<file path="config.mk">
export PLATFORM = asap7
export DESIGN_NAME = uart_tx_queue
export DESIGN_NICKNAME = d
export VERILOG_FILES = /design/src/rtl/uart_pkg.sv /design/src/rtl/sync_fifo.sv /design/src/rtl/uart_tx_queue.sv
export SDC_FILE = /design/constraint.sdc
export NUM_CORES = 1
export LEC_CHECK = 0
export BUFFER_PORTS_ARGS = -buffer_cell BUFx4_ASAP7_75t_R
export CORE_UTILIZATION = 60
export CORNER = TC
export DETAILED_ROUTE_END_ITERATION = 7
export MAX_ROUTING_LAYER = M5
export PLACE_DENSITY = 0.8
export SETUP_SLACK_MARGIN = 20.0
export SLEW_MARGIN = 10
export SYNTH_ARGS = -nofsm -noshare
export SYNTH_HDL_FRONTEND = slang
export SYNTH_SLANG_ARGS = --single-unit
</file>
<file path="constraint.sdc">
# times in ps, capacitances in fF
create_clock -name clk -period 626 [get_ports clk]
set_input_delay 93.9 -clock clk [delete_from_list [all_inputs] [get_ports clk]]
set_output_delay 93.9 -clock clk [all_outputs]
set_load 5 [all_outputs]
</file>
<file path="src/rtl/uart_pkg.sv">
// uart_pkg: shared definitions for the UART transmit path.
//
// Contents:
//   UART_DATA_BITS   - payload bits per frame (8)
//   uart_state_e     - transmitter FSM state encoding
//   uart_div()       - rounded clocks-per-bit divider
//
// Compile-time option: UART_TX_PARITY_EN adds the PARITY state (8E1 frames).
package uart_pkg;

  localparam int UART_DATA_BITS = 8;

`ifdef UART_TX_PARITY_EN
  typedef enum logic [2:0] {
    ST_IDLE   = 3'd0,
    ST_START  = 3'd1,
    ST_DATA   = 3'd2,
    ST_PARITY = 3'd3,
    ST_STOP   = 3'd4
  } uart_state_e;
`else
  typedef enum logic [1:0] {
    ST_IDLE  = 2'd0,
    ST_START = 2'd1,
    ST_DATA  = 2'd2,
    ST_STOP  = 2'd3
  } uart_state_e;
`endif

  // Clocks per bit, rounded to the nearest integer. Done in 64 bits so a
  // large clock frequency cannot overflow the intermediate sum.
  function automatic int uart_div(input int clk_hz, input int baud);
    longint sum;
    sum = longint'(clk_hz) + (longint'(baud) / 2);
    return int'(sum / longint'(baud));
  endfunction

endpackage

</file>
<file path="src/rtl/sync_fifo.sv">
// sync_fifo: single-clock FIFO, reusable by both TX and RX paths.
//
// Parameters:
//   WIDTH - entry width in bits
//   DEPTH - number of entries; power of two, at least 2
//
// Ports:
//   clk      in  1          clock
//   rst      in  1          synchronous active-high reset (empties the FIFO)
//   wr_en    in  1          push request; ignored while full
//   wr_data  in  WIDTH      data to push
//   rd_en    in  1          pop request; ignored while empty
//   rd_data  out WIDTH      head entry (valid while not empty)
//   count    out log2(D)+1  number of stored entries
//   full     out 1          count == DEPTH
//   empty    out 1          count == 0
module sync_fifo #(
  parameter int WIDTH = 8,
  parameter int DEPTH = 4
) (
  input  logic                   clk,
  input  logic                   rst,
  input  logic                   wr_en,
  input  logic [WIDTH-1:0]       wr_data,
  input  logic                   rd_en,
  output logic [WIDTH-1:0]       rd_data,
  output logic [$clog2(DEPTH):0] count,
  output logic                   full,
  output logic                   empty
);

  localparam int PTR_W = $clog2(DEPTH);
  localparam int CNT_W = PTR_W + 1;

  // Pointers wrap by natural overflow, which only works for power-of-two
  // depths.
  if ((DEPTH < 2) || ((DEPTH & (DEPTH - 1)) != 0)) begin : g_bad_depth
    $error("sync_fifo: DEPTH must be a power of two and at least 2");
  end

  logic [WIDTH-1:0] mem_q [DEPTH];
  logic [WIDTH-1:0] mem_d [DEPTH];
  logic [PTR_W-1:0] wr_ptr_q, wr_ptr_d;
  logic [PTR_W-1:0] rd_ptr_q, rd_ptr_d;
  logic [CNT_W-1:0] count_q, count_d;
  logic             push;
  logic             pop;

  assign full    = (count_q == CNT_W'(DEPTH));
  assign empty   = (count_q == '0);
  assign count   = count_q;
  assign rd_data = mem_q[rd_ptr_q];
  assign push    = wr_en && !full;
  assign pop     = rd_en && !empty;

  always_comb begin
    mem_d    = mem_q;
    wr_ptr_d = wr_ptr_q;
    rd_ptr_d = rd_ptr_q;
    count_d  = count_q;
    if (push) begin
      mem_d[wr_ptr_q] = wr_data;
      wr_ptr_d        = wr_ptr_q + 1'b1;
    end
    if (pop) begin
      rd_ptr_d = rd_ptr_q + 1'b1;
    end
    // A simultaneous push and pop leaves the occupancy unchanged.
    case ({push, pop})
      2'b10:   count_d = count_q + 1'b1;
      2'b01:   count_d = count_q - 1'b1;
      default: count_d = count_q;
    endcase
  end

  always_ff @(posedge clk) begin
    if (rst) begin
      wr_ptr_q <= '0;
      rd_ptr_q <= '0;
      count_q  <= '0;
    end else begin
      wr_ptr_q <= wr_ptr_d;
      rd_ptr_q <= rd_ptr_d;
      count_q  <= count_d;
    end
  end

  // Storage needs no reset: nothing is read until the count says it is valid.
  always_ff @(posedge clk) begin
    mem_q <= mem_d;
  end

endmodule

</file>
<file path="src/rtl/uart_tx_queue.sv">
// uart_tx_queue: queued byte-to-serial UART transmitter.
//
// Accepts one-cycle byte strobes from upstream into a small FIFO and sends
// each byte LSB first as 8N1 (or 8E1 with UART_TX_PARITY_EN defined).
// Queued bytes are sent back-to-back with no idle gap between frames.
//
// Parameters:
//   CLK_HZ     - system clock frequency in Hz
//   BAUD       - line rate
//   FIFO_DEPTH - queue entries (power of two, at least 2)
//
// Ports:
//   clk      in  1  system clock
//   rst      in  1  synchronous active-high reset
//   tx_en    in  1  write strobe
//   tx_data  in  8  byte to queue, sampled when tx_en is high
//   tx_busy  out 1  registered queue-full flag
//   tx       out 1  registered serial line, idle high
//
// Compile-time option: UART_TX_PARITY_EN adds an even parity bit.
module uart_tx_queue
  import uart_pkg::*;
#(
  parameter int CLK_HZ     = 12000000,
  parameter int BAUD       = 115200,
  parameter int FIFO_DEPTH = 4
) (
  input  logic       clk,
  input  logic       rst,
  input  logic       tx_en,
  input  logic [7:0] tx_data,
  output logic       tx_busy,
  output logic       tx
);

  localparam int DIV   = uart_div(CLK_HZ, BAUD);
  localparam int CNT_W = (DIV < 2) ? 1 : $clog2(DIV);
  localparam int FCW   = $clog2(FIFO_DEPTH) + 1;

  if (DIV < 2) begin : g_bad_div
    $error("uart_tx_queue: CLK_HZ/BAUD gives fewer than 2 clocks per bit");
  end

  uart_state_e                 state_q, state_d;
  logic [CNT_W-1:0]            cnt_q, cnt_d;
  logic [2:0]                  bit_idx_q, bit_idx_d;
  logic [UART_DATA_BITS-1:0]   shift_q, shift_d;
  logic                        tx_q, tx_d;
  logic                        tx_busy_q, tx_busy_d;
`ifdef UART_TX_PARITY_EN
  logic                        parity_q, parity_d;
`endif

  logic                        pop;
  logic                        bit_end;
  logic [UART_DATA_BITS-1:0]   fifo_head;
  logic [FCW-1:0]              fifo_count;
  logic                        fifo_empty;
  logic                        unused_fifo_full;

  sync_fifo #(
    .WIDTH (UART_DATA_BITS),
    .DEPTH (FIFO_DEPTH)
  ) u_fifo (
    .clk     (clk),
    .rst     (rst),
    .wr_en   (tx_en),
    .wr_data (tx_data),
    .rd_en   (pop),
    .rd_data (fifo_head),
    .count   (fifo_count),
    .full    (unused_fifo_full),
    .empty   (fifo_empty)
  );

  assign bit_end = (cnt_q == CNT_W'(DIV - 1));
  assign tx      = tx_q;
  assign tx_busy = tx_busy_q;

  // Next-state logic. The baud counter runs 0..DIV-1 in every non-idle
  // state; the state advances on its last count. STOP pops the next byte
  // directly so queued frames follow each other without an idle bit.
  always_comb begin
    state_d   = state_q;
    cnt_d     = cnt_q;
    bit_idx_d = bit_idx_q;
    shift_d   = shift_q;
    pop       = 1'b0;
`ifdef UART_TX_PARITY_EN
    parity_d  = parity_q;
`endif
    unique case (state_q)
      ST_IDLE: begin
        cnt_d = '0;
        if (!fifo_empty) begin
          pop     = 1'b1;
          shift_d = fifo_head;
`ifdef UART_TX_PARITY_EN
          parity_d = ^fifo_head;
`endif
          state_d = ST_START;
        end
      end
      ST_START: begin
        if (bit_end) begin
          cnt_d     = '0;
          bit_idx_d = '0;
          state_d   = ST_DATA;
        end else begin
          cnt_d = cnt_q + 1'b1;
        end
      end
      ST_DATA: begin
        if (bit_end) begin
          cnt_d   = '0;
          shift_d = shift_q >> 1;
          if (bit_idx_q == 3'd7) begin
`ifdef UART_TX_PARITY_EN
            state_d = ST_PARITY;
`else
            state_d = ST_STOP;
`endif
          end else begin
            bit_idx_d = bit_idx_q + 1'b1;
          end
        end else begin
          cnt_d = cnt_q + 1'b1;
        end
      end
`ifdef UART_TX_PARITY_EN
      ST_PARITY: begin
        if (bit_end) begin
          cnt_d   = '0;
          state_d = ST_STOP;
        end else begin
          cnt_d = cnt_q + 1'b1;
        end
      end
`endif
      ST_STOP: begin
        if (bit_end) begin
          cnt_d = '0;
          if (!fifo_empty) begin
            pop     = 1'b1;
            shift_d = fifo_head;
`ifdef UART_TX_PARITY_EN
            parity_d = ^fifo_head;
`endif
            state_d = ST_START;
          end else begin
            state_d = ST_IDLE;
          end
        end else begin
          cnt_d = cnt_q + 1'b1;
        end
      end
      default: begin
        state_d = ST_IDLE;
        cnt_d   = '0;
      end
    endcase
  end

  // Line value is decoded from the current state and registered, so tx
  // trails the state by one clock and every bit still lasts DIV cycles.
  always_comb begin
    tx_d = 1'b1;
    unique case (state_q)
      ST_IDLE:   tx_d = 1'b1;
      ST_START:  tx_d = 1'b0;
      ST_DATA:   tx_d = shift_q[0];
`ifdef UART_TX_PARITY_EN
      ST_PARITY: tx_d = parity_q;
`endif
      ST_STOP:   tx_d = 1'b1;
      default:   tx_d = 1'b1;
    endcase
  end

  // Busy follows the registered occupancy, one edge behind the fill/pop.
  always_comb begin
    tx_busy_d = (fifo_count == FCW'(FIFO_DEPTH));
  end

  always_ff @(posedge clk) begin
    if (rst) begin
      state_q   <= ST_IDLE;
      cnt_q     <= '0;
      bit_idx_q <= '0;
      shift_q   <= '0;
      tx_q      <= 1'b1;
      tx_busy_q <= 1'b0;
`ifdef UART_TX_PARITY_EN
      parity_q  <= 1'b0;
`endif
    end else begin
      state_q   <= state_d;
      cnt_q     <= cnt_d;
      bit_idx_q <= bit_idx_d;
      shift_q   <= shift_d;
      tx_q      <= tx_d;
      tx_busy_q <= tx_busy_d;
`ifdef UART_TX_PARITY_EN
      parity_q  <= parity_d;
`endif
    end
  end

endmodule

</file>
**Yosys cells after proc, flatten, opt, wreduce, memory -nomap -nowiden**

Index checks and enable logic that the tools add are counted.

- Register bits: 61
- Output and inout bits: 2
- Logic and storage cells: 81
- Input port bits: 11

- Eq/ne operators: 14
- Add/subtract/negate cells: 6
- Reductions and logical operators: 15
- Multiplexer cells: 28
- Bitwise operators: 2
- Magnitude comparators: 3

Operators by type and width:

| cell | count |
|---|---|
| two-way mux 8 bit | 6 |
| bitwise mux 32 bit | 1 |
| one-hot mux 8 bit (3 select lines) | 1 |
| binary-select mux 8 bit (select 2 bit) | 1 |
| demux 8 bit (select 2 bit) | 1 |
| one-hot mux 7 bit (2 select lines) | 1 |
| inequality test 2 bit (second input constant) | 6 |
| one-hot mux 3 bit (2 select lines) | 2 |
| two-way mux 2 bit | 5 |
| two-way mux 3 bit | 3 |
| one-hot mux 2 bit (4 select lines) | 1 |
| adder 7 x 1 -> 7 bit (second input constant) | 1 |
| == test 7 bit (second input constant) | 1 |
| two-way mux 7 bit | 1 |
| adder 3 x 1 -> 3 bit (second input constant) | 2 |
| == test 2 bit (second input constant) | 3 |
| == test 3 bit (second input constant) | 2 |
| greater-or-equal comparator 3 bit (second input constant) | 2 |
| NOT 2 -> 3 bit | 2 |
| AND reduction 5 bit | 1 |
| adder 2 x 1 -> 2 bit (second input constant) | 2 |
| == test 2 x 1 -> 1 bit (second input constant) | 2 |
| AND reduction 4 bit | 1 |
| nonzero test 2 bit | 2 |
| 13 further kinds | 18 |

**Depth between registers and ports, before layout**

Gate-level depths: netlist (run 1).

- Depth after elaboration: 7
- Gate-level depth with buffers: 7
- Gate-level depth less buffers: 5

**Modules after synthesis**

Synthesis (run 1) repeated with hierarchy kept, for this count alone.

- Cells, all modules: 349
- Area total of the unflattened synthesis: 44.804 sq um

Modules (own cells, without submodules):

| module | instances | cells each | area each (sq um) |
|---|---|---|---|
| sync_fifo | 1 | 219 | 28.154 |
| uart_tx_queue | 1 | 130 | 16.650 |

**Worst setup path after synthesis (run 1)**

No wires, ideal clock.

- Path kind: flip-flop to flip-flop
- From: register cnt_q[0]
- To: register bit_idx_q[2]
- Path slack: 363.1 ps
- Setup time: 20.2 ps
- Stages on the path, launching flop included: 7
- Clock period less this slack: 262.9 ps
- Buffers on the path: 1
- Data arrival time: 242.7 ps
- Path through: DFFHQNx1 -> OR3x1 -> OR3x1 -> BUFx2 -> AOI21x1 -> AO21x1 -> OA211x2

- Cells in the longest elaborated chain, start to end: 3

Ends and longest elaborated chain:

| item | RTL line | text |
|---|---|---|
| start, declared | uart_tx_queue.sv:45 | `logic [CNT_W-1:0] cnt_q, cnt_d;` |
| start signal, assigned | uart_tx_queue.sv:198 | `cnt_q <= cnt_d;` |
| == test 7 bit (*) | uart_tx_queue.sv:76 | `assign bit_end = (cnt_q == CNT_W'(DIV - 1));` |
| inequality test 2 bit (no source line) | -- |  |
| AND reduction 4 bit (no source line) (*) | -- |  |
| end signal, assigned | uart_tx_queue.sv:199 | `bit_idx_q <= bit_idx_d;` |
| end, declared | uart_tx_queue.sv:46 | `logic [2:0] bit_idx_q, bit_idx_d;` |

Every way passes the cells marked *; elsewhere a longest branch is shown, timed or not.
A chain may end at the register's enable or synchronous reset.

**Worst setup path in the final report (run 1)**

- From: register u_fifo.count_q[0], in the netlist u_fifo.count[0]
- To: register u_fifo.mem_q[25] (netlist bit)

- Cells in the longest elaborated chain, start to end: 3

Ends and longest elaborated chain:

| item | RTL line | text |
|---|---|---|
| start, declared | sync_fifo.sv:45 | `logic [CNT_W-1:0] count_q, count_d;` |
| start signal, assigned | sync_fifo.sv:84 | `count_q <= count_d;` |
| == test 3 bit | sync_fifo.sv:49 | `assign full = (count_q == CNT_W'(DEPTH));` |
| zero test 1 bit | sync_fifo.sv:53 | `assign push = wr_en && !full;` |
| logical AND 1 bit | sync_fifo.sv:53 |  |
| end signal, assigned | sync_fifo.sv:90 | `mem_q <= mem_d;` |
| end, declared | sync_fifo.sv:41 | `logic [WIDTH-1:0] mem_q [DEPTH];` |

Every way passes these cells.

==> impl_metrics.json, run 1 <==
{
  "static-leakage-power_nw": 39.97,
  "cp.required_ps": 686,
  "hold_end": "bit_idx_q[1]",
  "worstPathMaxFanout": 22,
  "synth.area.top_cells": "DFFHQNx1 42%, AO21x1 9.3%, NAND2x1 6.6%, NOR2x1 6.0%, AND4x1 5.8%",
  "route.vias.total": 2769,
  "layout.cells.non_filler": 399,
  "hold_buffers": 0,
  "cts.repair.resized": 0,
  "fp.coreArea_um2": 67.80,
  "ant_nets": 0,
  "vdd_drop_max_mv": 2.541,
  "grt_max_degree": 27,
  "p_per_area_mw_per_mm2": 10390,
  "slew_headroom_pct": 56.72,
  "area_delta_synth_final_pct": 9.817,
  "path_clk_slew_ps": 33,
  "synth_top_area_share_pct": 41.88,
  "totalWireLength_um": 684,
  "reg2reg_from": "u_fifo.count[0]",
  "gr-total-overflow": 0,
  "fin_crit_ps": 322.5,
  "cp-start-kind": "flop",
  "avgSynthCellArea_um2": 0.1287,
  "io_pins": 13,
  "power_mw": 0.4846,
  "fin_nets": 345,
  "ys_ff_latch": 61,
  "avgViaCountPerCell": 6.940,
  "synth_common_cells": "61 x DFFHQNx1, 45 x AO21x1, 32 x NAND2x1",
  "async_reset_ff_share_pct": 0,
  "reg2reg_to": "u_fifo.mem_q[25]",
  "hpwl_um": 475,
  "syn_area_um2": 42.47,
  "ys_warn_count": 1,
  "r2r_cells": 5,
  "syn_nets": 341,
  "seq_area_frac_synth_pct": 41.88,
  "cts_root_buffer": "BUFx2",
  "drt-pass1-iter-count": 6,
  "drive_above_1_share_pct": 22.42,
  "dpl.cell_count": 383,
  "synth_flop_cell": "DFFHQNx1",
  "hold_viol": 0,
  "critical_path_arrival_ps": 382,
  "synth_top_cell_by_area": "DFFHQNx1",
  "clockBufferDepth": 2,
  "crit_chain": "NAND2x1, OA21x2, AND3x1, NOR2x1, AO21x1",
  "fp.dieW_um": 10.41,
  "hold_path.class": "in2reg",
  "clock-sinks": 61,
  "die_area_um2": 108.4,
  "slowest_delay_ps": 89,
  "synth_cell_types": 33,
  "min_from": "rst",
  "initialDrtViolationCount": 72,
  "fin_worst_skew_ps": 5.796,
  "drc": 0,
  "die_h_um": 10.41,
  "routedWlPerCell_um": 1.714,
  "tritoncts": "done",
  "numCtsBuffers": 9,
  "status": "finished, final reports clean",
  "critical-path-slowest-cell": "AND3x1",
  "grt_pass1_wl_um": 1149,
  "track_usage_pct": 10.61,
  "fin_crit_sh_pct": 51.52,
  "initial_core_util_pct": 62.65,
  "worst-slew-pin-transition_ps": 138.5,
  "final_max_slew_viol_count": 0,
  "synthCells": 330,
  "cts_setup_buffers": 0,
  "n_antenna_cell": 0,
  "port_buffers": 12,
  "yosysMostFrequentCell": "DFFHQNx1",
  "clock_latency_ps": 64,
  "critical_path_class": "reg2reg",
  "cp-end-kind": "flop",
  "maxCapViolations": 0,
  "htreeDepth": 3,
  "place_congestion": 0.5698,
  "r2r_slack_ps": 304,
  "rows": 30,
  "first_global_vias": 2585,
  "fmax_mhz": 3101,
  "min_path_cells": 2,
  "tns_ps": 0,
  "rsz0062_at_grt": "false",
  "setup_viol": 0
}
[state kept, by name, indices dropped and copies added (netlist names)]
register	count
tx	1
cnt_q	7
u_fifo.count	3
u_fifo.rd_ptr_q	2
state_q	2
tx_busy	1
shift_q	8
bit_idx_q	3
u_fifo.mem_q	32
u_fifo.wr_ptr_q	2
[critical path: cells and delay by family (launching register included)]
| family | cells | cell delay (ps) |
|---|---|---|
| DFF | 1 | 76 |
| AOI/OAI and AO/OA | 2 | 85 |
| and+or+nand+nor | 3 | 150 |
[through the flow]
stage	setup WS, ps	area [um2]	utilization (%)	hold WS [ps]
after floorplan	363.1	42.47	-	63.34
after global placement	310.9	43.86	64.69	64.79
after detailed placement	303.8	43.86	64.69	64.96
after CTS	309.3	46.64	68.80	54.54
after global routing	288.7	46.64	68.80	52.93
final	303.5	46.64	68.80	54.72
[how the worst max path moves through the flow]
stage                                   to  cells past startpoint            start  slack, ps
after floorplan               bit_idx_q[2]                      6         cnt_q[0]        363
after global placement    u_fifo.mem_q[15]                      4            tx_en        311
after detailed placement  u_fifo.mem_q[25]                      5            tx_en        304
after CTS                 u_fifo.mem_q[25]                      5  u_fifo.count[0]        309
after global routing      u_fifo.mem_q[25]                      5  u_fifo.count[0]        289
final                     u_fifo.mem_q[25]                      5  u_fifo.count[0]        304
[final cells by class]
cell class | count | area (um2)
Clock buffer | 16 | 2.785
Fill cell | 379 | 21.16
Inverter | 29 | 1.283
Multi-Input combinational cell | 220 | 21.72
Sequential cell | 61 | 17.79
Tap cell | 60 | 1.750
Timing Repair Buffer | 13 | 1.312
[layout by cell type, fill, tap and decap left out, types with 11 or more instances in the layout]
| cell | n |
|---|---|
| AND2x2 | 11 |
| AND3x1 | 11 |
| AND4x1 | 24 |
| AO21x1 | 45 |
| BUFx4 | 12 |
| DFFHQNx1 | 61 |
| INVx1 | 28 |
| NAND2x1 | 32 |
| NOR2x1 | 29 |
| OA211x2 | 18 |
| OR3x1 | 14 |
[power by group]
part | internal, mW | leakage, nW | switching, mW
sequential | 0.174 | 13.8 | 0.0284
clock | 0.0883 | 3.99 | 0.0446
combinational | 0.0798 | 22.2 | 0.0697
[kinds of logic (layout without fill, tap and decap cells)]
logic type	count (synthesis)	count (layout)	synth area share [%]
buf+inv	49	58	6.969
fa+ha+maj	1	1	0.3090
xor+xnor	7	7	2.678
compound gates	80	80	19.57
flops	61	61	41.88
simple gates	132	132	28.60
[routing by layer]
layer / vias up / global-route usage (%) / routed length [um]
M5: 0 / 3.344 / 18
M7: - / - / 0
M1: 1142 / - / -
M3: 158 / 15.00 / 319
M2: 1451 / 19.88 / 276
M6: 0 / - / 0
M4: 18 / 1.774 / 70
(Power assumes the default switching activity.)
==> run 2, diff against run 1 <==
clock period = 300 ps   (was 626 ps; I/O delays follow)
==> run 2 against run 1 <==
Sequential share of layout area is essentially flat. Setup slack lost 270 ps. Critical path type unchanged. Sequential power rose by 100%. Via count rose by 2.1%. Fmax grew 19%.
==> impl_metrics.json, run 2 (synthesis gave the netlist of run 1 again) <==
{
  "fin_crit_ps": 270.4,
  "port_buffers": 12,
  "final_area_um2": 46.67,
  "top_register": "u_fifo.mem_q",
  "critPathBufInv": 1,
  "n_antenna_cell": 0,
  "track_usage_pct": 10.71,
  "hold_buffers": 0,
  "worstPathMaxFanout": 14,
  "largest_reg_flops": 32,
  "place_congestion": 0.5662,
  "route.vias.total": 2826,
  "final_max_slew_viol_count": 0,
  "drive_above_1_share_pct": 24.64,
  "largest_registers": "u_fifo.mem_q x32, shift_q x8, cnt_q x7",
  "vdd_drop_max_mv": 5.416,
  "htreeDepth": 3,
  "fin_worst_skew_ps": 5.297,
  "fp.coreArea_um2": 67.80,
  "hpwl_um": 489.1,
  "totalWireLength_um": 694,
  "rows": 30,
  "cts.repair.resized": 0,
  "grt_pass1_wl_um": 1170,
  "fin_nets": 356,
  "tritoncts": "done",
  "path_clk_slew_ps": 33,
  "cp.required_ps": 360,
  "fp.dieW_um": 10.41,
  "routedWlPerCell_um": 1.697,
  "fin_crit_sh_pct": 90.12,
  "cp-end-kind": "flop",
  "cts_root_buffer": "BUFx2",
  "tns_ps": 0,
  "setup_viol": 0,
  "avgViaCountPerCell": 6.910,
  "drt-pass1-iter-count": 4,
  "fmax_mhz": 3699,
  "hold_path.class": "in2reg",
  "clockBufferDepth": 2,
  "static-leakage-power_nw": 40.09,
  "gr-total-overflow": 0,
  "dpl_cell_area_um2": 44.82,
  "min_from": "tx_data[4]",
  "reg2reg_from": "u_fifo.count[0]",
  "worst-slew-pin-transition_ps": 114.5,
  "hold_viol": 0,
  "clock_latency_ps": 62,
  "numCtsBuffers": 9,
  "timing.hold.ws_ps": 7.894,
  "die_area_um2": 108.4,
  "die_h_um": 10.41,
  "slew_headroom_pct": 64.20,
  "critical_path_class": "reg2reg",
  "utilization_pct": 68.84,
  "m3_length_um": 333,
  "first_global_vias": 2675,
  "area_delta_synth_final_pct": 9.886,
  "io_pins": 13,
  "grt_max_degree": 21,
  "crit_chain": "NAND2x1, OA21x2, AND3x1, BUFx3, NOR2x1, AO21x1",
  "critical_path_arrival_ps": 330,
  "cpLargestDelayFamily": "simple AND/OR/NAND/NOR gates",
  "maxCapViolations": 0,
  "worstSetupStartpoint": "u_fifo.count[0]",
  "slowest_delay_ps": 72,
  "setup_ws_ps": 29.64,
  "status": "finished, final reports clean",
  "final_common_cell": "DFFHQNx1",
  "cp-start-kind": "flop",
  "pre_cts_ws_ps": 30.38,
  "initial_core_util_pct": 62.65,
  "initialDrtViolationCount": 72,
  "final_cell_mix": "61 x DFFHQNx1, 45 x AO21x1, 32 x NAND2x1",
  "p_per_area_mw_per_mm2": 20180,
  "highest_layer": "M5",
  "wl_m2_um": 291,
  "cts_setup_buffers": 0,
  "wl_m4_um": 49,
  "clock-sinks": 61,
  "drc": 0,
  "critical-path-slowest-cell": "DFFHQNx1",
  "ant_nets": 0,
  "rsz0062_at_grt": "false"
}
==> run 2: worst paths after layout <==
| kind | endpoint | slack [ps] | cells past startpoint |
|---|---|---|---|
| hold / removal | u_fifo.mem_q[12] | 8 | 2 |
| setup / recovery | u_fifo.mem_q[14] | 30 | 6 |
| setup reg to reg | u_fifo.mem_q[14] | 30 | 6 |
| hold reg to reg | u_fifo.mem_q[16] | 65 | 2 |
==> run 2: final cells by class <==
type                    instances  area, um2
multi-input cells             220      21.72
fillers                       346      21.13
flip-flops and latches         61      17.79
repair buffers                 24      2.274
clock buffers                  14      1.779
well taps                      60      1.750
inverters                      29      1.283
clock inverters                 1    0.07290
==> run 2: worst reg2reg max path: stages (launching register included) <==
cell and delay, ps:
DFFHQNx1 72, NAND2x1 33, OA21x2 45, AND3x1 40, BUFx3 38, NOR2x1 19
AO21x1 23
==> run 2: metrics by stage <==
stage / power, mW / instances
after floorplan: 0.7196 / 330
after global placement: 0.7518 / 394
after detailed placement: 0.7554 / 394
after CTS: 0.9421 / 409
after global routing: 0.9699 / 409
final: 0.9418 / 409
==> run 2: routing by layer <==
metal,up-vias,GRT usage (%)
M7,-,-
M6,0,-
M5,0,3.267
M4,25,1.848
M3,117,15.68
M2,1522,19.49
M1,1162,-
==> run 2: power by group <==
group | switching, mW | leakage, nW | internal [mW] | total [mW]
sequential | 0.0474 | 13.8 | 0.363 | 0.410
clock | 0.0875 | 2.40 | 0.109 | 0.197
combinational | 0.160 | 23.9 | 0.175 | 0.335
==> run 3, diff against run 2 <==
GPL_ROUTABILITY_DRIVEN = 0   (was default)
PLACE_DENSITY = 0.84   (was 0.8)
==> run 3 against run 2 <==
Clock power is 15% lower. Sequential power hardly changed. Worst hold slack better by 1.1 ps. Non-clock buffer count is 3 higher. Wire length is 3.7% lower. Largest cell class unchanged.
==> impl_metrics.json, run 3 (synthesis gave the netlist of run 1 again) <==
{
  "status": "finished, final reports clean",
  "io_pins": 13,
  "dpl_cell_area_um2": 44.99,
  "ant_nets": 0,
  "worst-slew-pin-transition_ps": 114.8,
  "reg2reg_from": "cnt_q[1]",
  "gr-total-overflow": 0,
  "clock_latency_ps": 62,
  "fin_crit_ps": 272.9,
  "critical_path_class": "reg2reg",
  "final_common_cell": "DFFHQNx1",
  "fp.dieW_um": 10.41,
  "grt_max_degree": 21,
  "cp-end-kind": "flop",
  "die_h_um": 10.41,
  "avgViaCountPerCell": 6.736,
  "track_usage_pct": 10.31,
  "wl_m4_um": 47,
  "final_cell_mix": "61 x DFFHQNx1, 45 x AO21x1, 32 x NAND2x1",
  "htreeDepth": 3,
  "worstSetupStartpoint": "cnt_q[1]",
  "n_antenna_cell": 0,
  "numCtsBuffers": 9,
  "largest_reg_flops": 32,
  "setup_viol": 0,
  "fin_nets": 359,
  "grt_pass1_wl_um": 1133,
  "rows": 30,
  "m3_length_um": 328,
  "path_clk_slew_ps": 33,
  "routedWlPerCell_um": 1.617,
  "fp.coreArea_um2": 67.80,
  "fillers": 326,
  "maxCapViolations": 0,
  "area_delta_synth_final_pct": 9.817,
  "hpwl_um": 479.1,
  "fin_crit_sh_pct": 90.98,
  "totalWireLength_um": 668,
  "critical_path_arrival_ps": 321,
  "wl_m2_um": 277,
  "worstPathMaxFanout": 5,
  "die_area_um2": 108.4,
  "hold_path.class": "in2reg",
  "slew_headroom_pct": 64.12,
  "static-leakage-power_nw": 40.01,
  "tns_ps": 0,
  "initialDrtViolationCount": 49,
  "clockBufferDepth": 2,
  "port_buffers": 12,
  "final_area_um2": 46.64,
  "tritoncts": "done",
  "fin_worst_skew_ps": 5.992,
  "first_global_vias": 2633,
  "drc": 0,
  "cp.required_ps": 348,
  "p_per_area_mw_per_mm2": 19660,
  "top_register": "u_fifo.mem_q",
  "cts.repair.resized": 0,
  "drive_above_1_share_pct": 25.50,
  "route.vias.total": 2782,
  "clock-sinks": 61,
  "hold_viol": 0,
  "final_max_slew_viol_count": 0,
  "cp-start-kind": "flop",
  "rsz0062_at_grt": "false",
  "drt-pass1-iter-count": 4,
  "vdd_drop_max_mv": 5.699,
  "largest_registers": "u_fifo.mem_q x32, shift_q x8, cnt_q x7",
  "min_from": "tx_data[2]",
  "cts_root_buffer": "BUFx2",
  "initial_core_util_pct": 62.65,
  "fmax_mhz": 3664
}
## run 3: cell count changes in the layout (fill, tap and decap cells not counted), sizes merged
cell	before	now
INV	30	31
BUF	38	41
## run 3: final timing paths
path,end,slack (ps),depth (start not counted)
hold reg to reg,u_fifo.mem_q[17],64,2
setup reg to reg,u_fifo.count[1],27,5
hold / removal,u_fifo.mem_q[26],9,2
setup / recovery,u_fifo.count[1],27,5
## run 3: critical path, stage by stage, from the launching register on
cell      delay, ps
DFFHQNx1         71
OR3x1            48
OR5x1            61
AOI211x1         27
OR3x1            24
AND3x2           27
## run 3: metrics by stage
step | total power, mW | utilization [%] | hold WS, ps | cells | setup WS, ps
detailed placement | 0.7609 | 66.37 | 65.00 | 396 | 29.71
CTS | 0.9185 | 68.67 | 7.192 | 412 | 28.17
finish | 0.9171 | 68.80 | 8.962 | 413 | 27.06
floorplan | 0.7196 | - | 53.20 | 330 | 37.13
global route | 0.9448 | 68.80 | 3.449 | 413 | 21.65
global placement | 0.7558 | 66.37 | 64.87 | 396 | 34.46
## run 3: metal layers
| layer | vias to the layer above | share of wire (%) | GRT usage (%) |
|---|---|---|---|
| M2 | 1484 | 41 | 18.67 |
| M4 | 20 | 7.0 | 2.365 |
| M7 | - | 0 | - |
| M6 | 0 | 0 | - |
| M3 | 109 | 49 | 15.26 |
| M5 | 0 | 2.1 | 2.383 |
| M1 | 1169 | - | - |
## run 3: layout make-up
type	instances	area (um2)	area share [%]
inverters	29	1.283	2.751
repair buffers	27	2.537	5.439
clock buffers	14	1.414	3.032
clock inverters	2	0.1458	0.3126
flip-flops and latches	61	17.79	38.14
well taps	60	1.750	3.751
multi-input cells	220	21.72	46.58
## run 3: timing repair
action                                  in CTS  in global routing
setup buffers                                0                  1
endpoints found under the setup margin       0                  1
hold buffers                                 0                  0
## run 3: power breakdown
part	switching, mW	internal [mW]	total [mW]
clock	0.0863	0.0806	0.167
sequential	0.0443	0.363	0.407
combinational	0.164	0.179	0.343
total	0.295	0.622	0.917
